==> src/rtl/up_sample_reader.sv <==
// rtl/up_sample_reader.sv - 2x pixel-replication upsampler fed from a FIFO read port
//
// Pops one pixel at a time from the upstream FIFO (empty/rd_en/valid/din), stores
// the row in a line buffer and emits every pixel twice horizontally. The row is then
// replayed from the line buffer, so each input row also appears twice vertically.
//
// Ports:
//   clk, rst     single rising-edge clock, synchronous active-high reset
//   empty        FIFO empty flag
//   rd_en        FIFO pop request
//   valid, din   FIFO read data, one cycle after an accepted rd_en
//   dout         upsampled pixel
//   valid_out    dout valid, held stable with dout until ready
//   ready        downstream accept
//   frame_done   one-cycle pulse after the last pixel of a frame is accepted
//   overrun      sticky flag: FIFO data seen with no read outstanding
module up_sample_reader #(
  parameter int IN_WIDTH  = 320,
  parameter int IN_HEIGHT = 240,
  parameter int DATA_W    = 8,
  parameter int ADDR_W    = 9
) (
  input  logic              clk,
  input  logic              rst,
  input  logic              empty,
  input  logic              valid,
  input  logic [DATA_W-1:0] din,
  output logic              rd_en,
  output logic [DATA_W-1:0] dout,
  output logic              valid_out,
  input  logic              ready,
  output logic              frame_done,
  output logic              overrun
);

  localparam int LB_AW = (IN_WIDTH > 1) ? $clog2(IN_WIDTH) : 1;
  localparam int ROW_W = (IN_HEIGHT > 1) ? $clog2(IN_HEIGHT) : 1;
  localparam logic [ADDR_W-1:0] LAST_COL = ADDR_W'(IN_WIDTH - 1);
  localparam logic [ROW_W-1:0]  LAST_ROW = ROW_W'(IN_HEIGHT - 1);

  typedef enum logic {S_FILL, S_REPEAT} state_t;

  state_t            state;
  logic [ADDR_W-1:0] col;
  logic [ROW_W-1:0]  row;
  logic              pend;
  logic              hold_phase;
  logic [DATA_W-1:0] linebuf [IN_WIDTH];

  logic              accept;
  logic              ph1_acc;
  logic              last_col;
  logic              hold_free;
  logic              row_end;
  logic              fill_load;
  logic              rep_load;
  logic [LB_AW-1:0]  rep_addr;

  // dout/valid_out are the hold register itself.
  assign accept    = valid_out & ready;
  assign ph1_acc   = accept & hold_phase;
  assign last_col  = (col == LAST_COL);
  assign hold_free = !valid_out | ph1_acc;
  // Final pixel of the current row pass is leaving: nothing more to fetch this pass.
  assign row_end   = ph1_acc & last_col;

  // The row end guard stops a read of a non-existent column W during FILL->REPEAT.
  assign rd_en     = (state == S_FILL) & !empty & !pend & hold_free & !row_end;
  assign fill_load = valid & pend;

  // Replay address: the column after the pixel that is leaving, else the current one.
  assign rep_addr  = ph1_acc ? LB_AW'(col + ADDR_W'(1)) : col[LB_AW-1:0];
  assign rep_load  = (state == S_REPEAT) & hold_free & !row_end;

  always_ff @(posedge clk) begin
    if (!rst && fill_load) begin
      linebuf[col[LB_AW-1:0]] <= din;
    end
  end

  always_ff @(posedge clk) begin
    if (rst) begin
      state      <= S_FILL;
      col        <= '0;
      row        <= '0;
      pend       <= 1'b0;
      hold_phase <= 1'b0;
      valid_out  <= 1'b0;
      dout       <= '0;
      frame_done <= 1'b0;
      overrun    <= 1'b0;
    end else begin
      frame_done <= 1'b0;

      if (rd_en) begin
        pend <= 1'b1;
      end

      // Drain the hold register: phase 0 -> phase 1 -> empty.
      if (accept) begin
        if (!hold_phase) begin
          hold_phase <= 1'b1;
        end else begin
          valid_out <= 1'b0;
        end
      end

      if (ph1_acc) begin
        if (last_col) begin
          col <= '0;
          if (state == S_FILL) begin
            state <= S_REPEAT;
          end else begin
            state <= S_FILL;
            if (row == LAST_ROW) begin
              row        <= '0;
              frame_done <= 1'b1;
            end else begin
              row <= row + ROW_W'(1);
            end
          end
        end else begin
          col <= col + ADDR_W'(1);
        end
      end

      // Reads are only issued when the hold register frees up the following
      // cycle, so returning data always lands in an empty hold register.
      if (valid) begin
        if (pend) begin
          pend       <= 1'b0;
          dout       <= din;
          valid_out  <= 1'b1;
          hold_phase <= 1'b0;
        end else begin
          overrun <= 1'b1;
        end
      end

      // The line buffer read registers straight into the hold register, which
      // keeps REPEAT at one output per cycle.
      if (rep_load) begin
        dout       <= linebuf[rep_addr];
        valid_out  <= 1'b1;
        hold_phase <= 1'b0;
      end
    end
  end

endmodule
==> config.mk <==
export PLATFORM = ihp-sg13g2
export DESIGN_NAME = up_sample_reader
export DESIGN_NICKNAME = d
export VERILOG_FILES = /design/src/rtl/up_sample_reader.sv
export SDC_FILE = /design/constraint.sdc
export NUM_CORES = 2
export LEC_CHECK = 0
export ABC_AREA = 1
export BUFFER_PORTS_ARGS = -buffer_cell sg13g2_buf_2
export CORE_MARGIN = 24
export CORE_UTILIZATION = 50
export DETAILED_ROUTE_END_ITERATION = 7
export PLACE_DENSITY = 0.79
export SYNTH_ARGS = -nofsm -noshare
export SYNTH_HDL_FRONTEND = slang
export SYNTH_SLANG_ARGS = --single-unit
export TNS_END_PERCENT = 50
==> constraint.sdc <==
create_clock -name clk -period 2.9 [get_ports clk]
set_clock_uncertainty 0.05 [all_clocks]
set_input_delay 0.58 -clock clk [delete_from_list [all_inputs] [get_ports clk]]
set_output_delay 0.58 -clock clk [all_outputs]
set_load 0.05 [all_outputs]
==> qor.txt <==
OUTCOME
---------------------------------------------------------------------------------
Outcome                                                              finished with violations
Violated checks                                                      fanout limit

SYNTH
---------------------------------------------------------------------------------
Count of synthesis-stage warnings from yosys                                    1
Synth Cell Area                                                       243,000 µm²
Share of the yosys chip area belonging to registers                         0.522
Post-synthesis area per instance                                         16.0 µm²
Library cell with the highest instance count after synthesis         sg13g2_nand2_1
Flip-flop and latch count after synthesis                                   2,591
Top cell type by total area after synthesis                          sg13g2_dfrbpq_1
Portion of synthesized cell area occupied by the leading cell type          0.522
Most common library cells after synthesis                            sg13g2_nand2_1, sg13g2_o21ai_1, sg13g2_dfrbpq_1, sg13g2_nand3_1, sg13g2_nand2b_1
Main synth FF type                                                   sg13g2_dfrbpq_1
Distinct cells, synth                                                          38
Cells after synthesis                                                      15,200
Top cells by area, synth                                             sg13g2_dfrbpq_1, sg13g2_nand2_1, sg13g2_o21ai_1, sg13g2_nand3_1, sg13g2_nand2b_1

CLOCK TREE
---------------------------------------------------------------------------------
Clock tree from TritonCTS                                                   built
H-tree levels                                                                   6
Insertion delay to the later sink of the worst-skew pair                  0.49 ns
Number of buffers created by CTS                                              405
CTS sink cnt                                                                2,591
Library cell used as clock root buffer                               sg13g2_buf_16
Clock Tree Buf Depth                                                            4
Clock transition at the registers of the reported paths                   0.02 ns

FLOORPLANNING
---------------------------------------------------------------------------------
Die height                                                                 746 µm
Die boundary width                                                         746 µm
Area of the core region                                               482,000 µm²
Area of the die                                                       556,000 µm²
Effective utilization at floorplan                                          0.504
Boundary Pins                                                                  25
Site Rows                                                                     183
Tap cells                                                                       0

LAYOUT
---------------------------------------------------------------------------------
Antenna cell count                                                              0
Fraction of final layout cells with drive strength greater than 1          0.0732
Post-layout net count                                                      19,200
Multi-input combinational cell area                                    89,800 µm²
Utilization after layout                                                    0.587
Area growth from synthesis to final layout                                  16.5%
Total area of sequential cells                                        127,000 µm²
Fill cell total of the finished layout                                     24,800

ROUTING
---------------------------------------------------------------------------------
Routed length per instance                                                29.2 µm
Total wire length after detailed routing                                   561 mm
DRC viols                                                                       0
Initial DRC count                                                           9,647
Routed vias/inst                                                             6.11
Number of vias in the routed layout                                       118,000
Number of nets with antenna violations after routing                            0
DRT Pass-1 Iters                                                                5

SETUP PATH
---------------------------------------------------------------------------------
Critical path peak fanout                                                       8
Critical path type                                                      in -> reg
Crit path max-delay family                                           simple AND/OR/NAND/NOR gates
Required arrival time at the worst endpoint                               3.20 ns
Endpoint kind of the worst setup timing path                            flip-flop
Max incr delay on CP                                                      0.39 ns
Arrival time worst endpoint                                               3.16 ns
Startpoint type of the worst setup path                                 input pin
Cell with the largest stage delay on the worst path                  sg13g2_nand3_1
Most frequent cell on the critical path                              sg13g2_buf_8
Worst path buffer plus inverter count                                          10

STA
---------------------------------------------------------------------------------
Time the worst path needs with I/O delays and setup                       2.87 ns
Number of failing setup endpoints in the final timing report                    0
Max Slew Vio Count                                                              0
Slew margin rel.                                                            0.768
Final cycle utilization of the critical path                                0.988
Setup repair after global routing missed its margin                           yes
Slew at the pin closest to its max-slew limit                            0.581 ns
Final hold violation count                                                      0
Maximum operating frequency                                             0.349 GHz
Total negative slack for setup checks                                        0 ns
Max-fanout violation count                                                      1

PWR
---------------------------------------------------------------------------------
Peak supply drop                                                          17.8 mV
Areal power density over the cells                                     289 nW/µm²
Lkg Pwr                                                                   14.2 µW

JOB
---------------------------------------------------------------------------------
Max capacitance violation total                                                 0

GRT
---------------------------------------------------------------------------------
Number of antenna violations at the first check in global routing               3
Maximum number of pins on one net before global-route repair                   17
Total GRT Usage                                                             0.125
Wire length of the first global-routing pass                               829 mm
Number of global-route vias before repair                                 112,000
GRT overflow                                                                    0

PLACE
---------------------------------------------------------------------------------
RD Place Congestion                                                         0.527
Port Buf Inserts                                                               24
Detailed Place HPWL                                                        427 mm

WORST HOLD PATH
---------------------------------------------------------------------------------
Hold/Removal Path Class                                                reg -> reg

-- layer usage --
metal / global-route usage / wire length, µm
Metal3: 0.197 / 241000
Metal2: 0.301 / 272000
Metal4: 0.0113 / 46000
Metal5: 0.000788 / 2120
-- worst min-delay path, cell delays in order, from the launching register on --
cell	delay [ns]
sg13g2_dfrbpq_1	0.17
sg13g2_nand2_1	0.04
sg13g2_o21ai_1	0.04
-- final cells by class --
type                            instances  share of cell area
Multi-Input combinational cell      10600               0.317
Sequential cell                      2591               0.448
Tie cell                             2591              0.0663
Timing Repair Buffer                 2686              0.0956
Clock buffer                          417              0.0667
Inverter                              341             0.00670
Clock inverter                          1           0.0000192
-- report_power, final --
| group | internal, µW | switching (µW) | total (µW) |
|---|---|---|---|
| clock | 20900 | 11000 | 31900 |
| sequential | 48500 | 21.0 | 48500 |
| combinational | 303 | 1210 | 1510 |
| total | 69700 | 12200 | 81900 |
-- state kept, by name, indices dropped and copies added, names as in the netlist --
signal      flops
hold_phase      1
valid_out       1
row             8
linebuf      2560
overrun         1
state           1
frame_done      1
col             9
pend            1
dout            8
-- metrics by stage --
stage / cell area [µm²] / power, µW / cells / setup slack [ns] / hold WS (ns)
floorplan: 262000 / 49700 / 17800 / 0.686 / 0.215
global placement: 264000 / 50300 / 18800 / -0.489 / 0.224
detailed placement: 264000 / 50300 / 18800 / -0.822 / 0.229
CTS: 283000 / 81700 / 19200 / 0.00961 / 0.0915
global route: 283000 / 83200 / 19200 / -0.0107 / 0.162
finish: 283000 / 81900 / 19200 / 0.0340 / 0.234
-- layout by cell type (no fill, tap or decap), types with 17 or more instances in the layout --
cell type	n
sg13g2_a21oi_1	419
sg13g2_a21oi_2	17
sg13g2_buf_1	1774
sg13g2_buf_16	452
sg13g2_buf_2	423
sg13g2_buf_4	209
sg13g2_buf_8	244
sg13g2_dfrbpq_1	2587
sg13g2_inv_1	330
sg13g2_nand2_1	3900
sg13g2_nand2_2	21
sg13g2_nand2b_1	912
sg13g2_nand3_1	1939
sg13g2_nand3b_1	133
sg13g2_nor2_1	183
sg13g2_nor2b_1	41
sg13g2_nor3_1	41
sg13g2_o21ai_1	2951
sg13g2_tiehi	2591
-- what timing repair did --
action | 4_1_cts | 5_1_grt
endpoints found under the hold margin | 1 | 0
pin swaps | 5 | 20
resized for setup | 16 | 34
setup endpoints to repair | 8 | 8
hold buffers | 1 | 0
setup buffers | 1 | 10
-- final timing paths --
kind                    end  depth (start not counted)           start  slack [ns]
max                 dout[4]                         27           ready        0.03
min          linebuf[25][0]                          2  linebuf[25][0]        0.23
max reg2reg         dout[4]                         26       valid_out        0.09
min reg2reg  linebuf[25][0]                          2  linebuf[25][0]        0.23
-- kinds of logic (layout without fill, tap and decap cells) --
logic type      count (synthesis)  count (layout)  share of synthesized area
simple gates                 7203            7203                      0.241
other cells                     1            2591                  0.0000298
flops                        2591            2591                      0.522
buf+inv                      1993            3445                      0.110
compound gates               3406            3406                      0.128
xor+xnor                        7               7                   0.000418
Power figures use the tool's default switching activity.
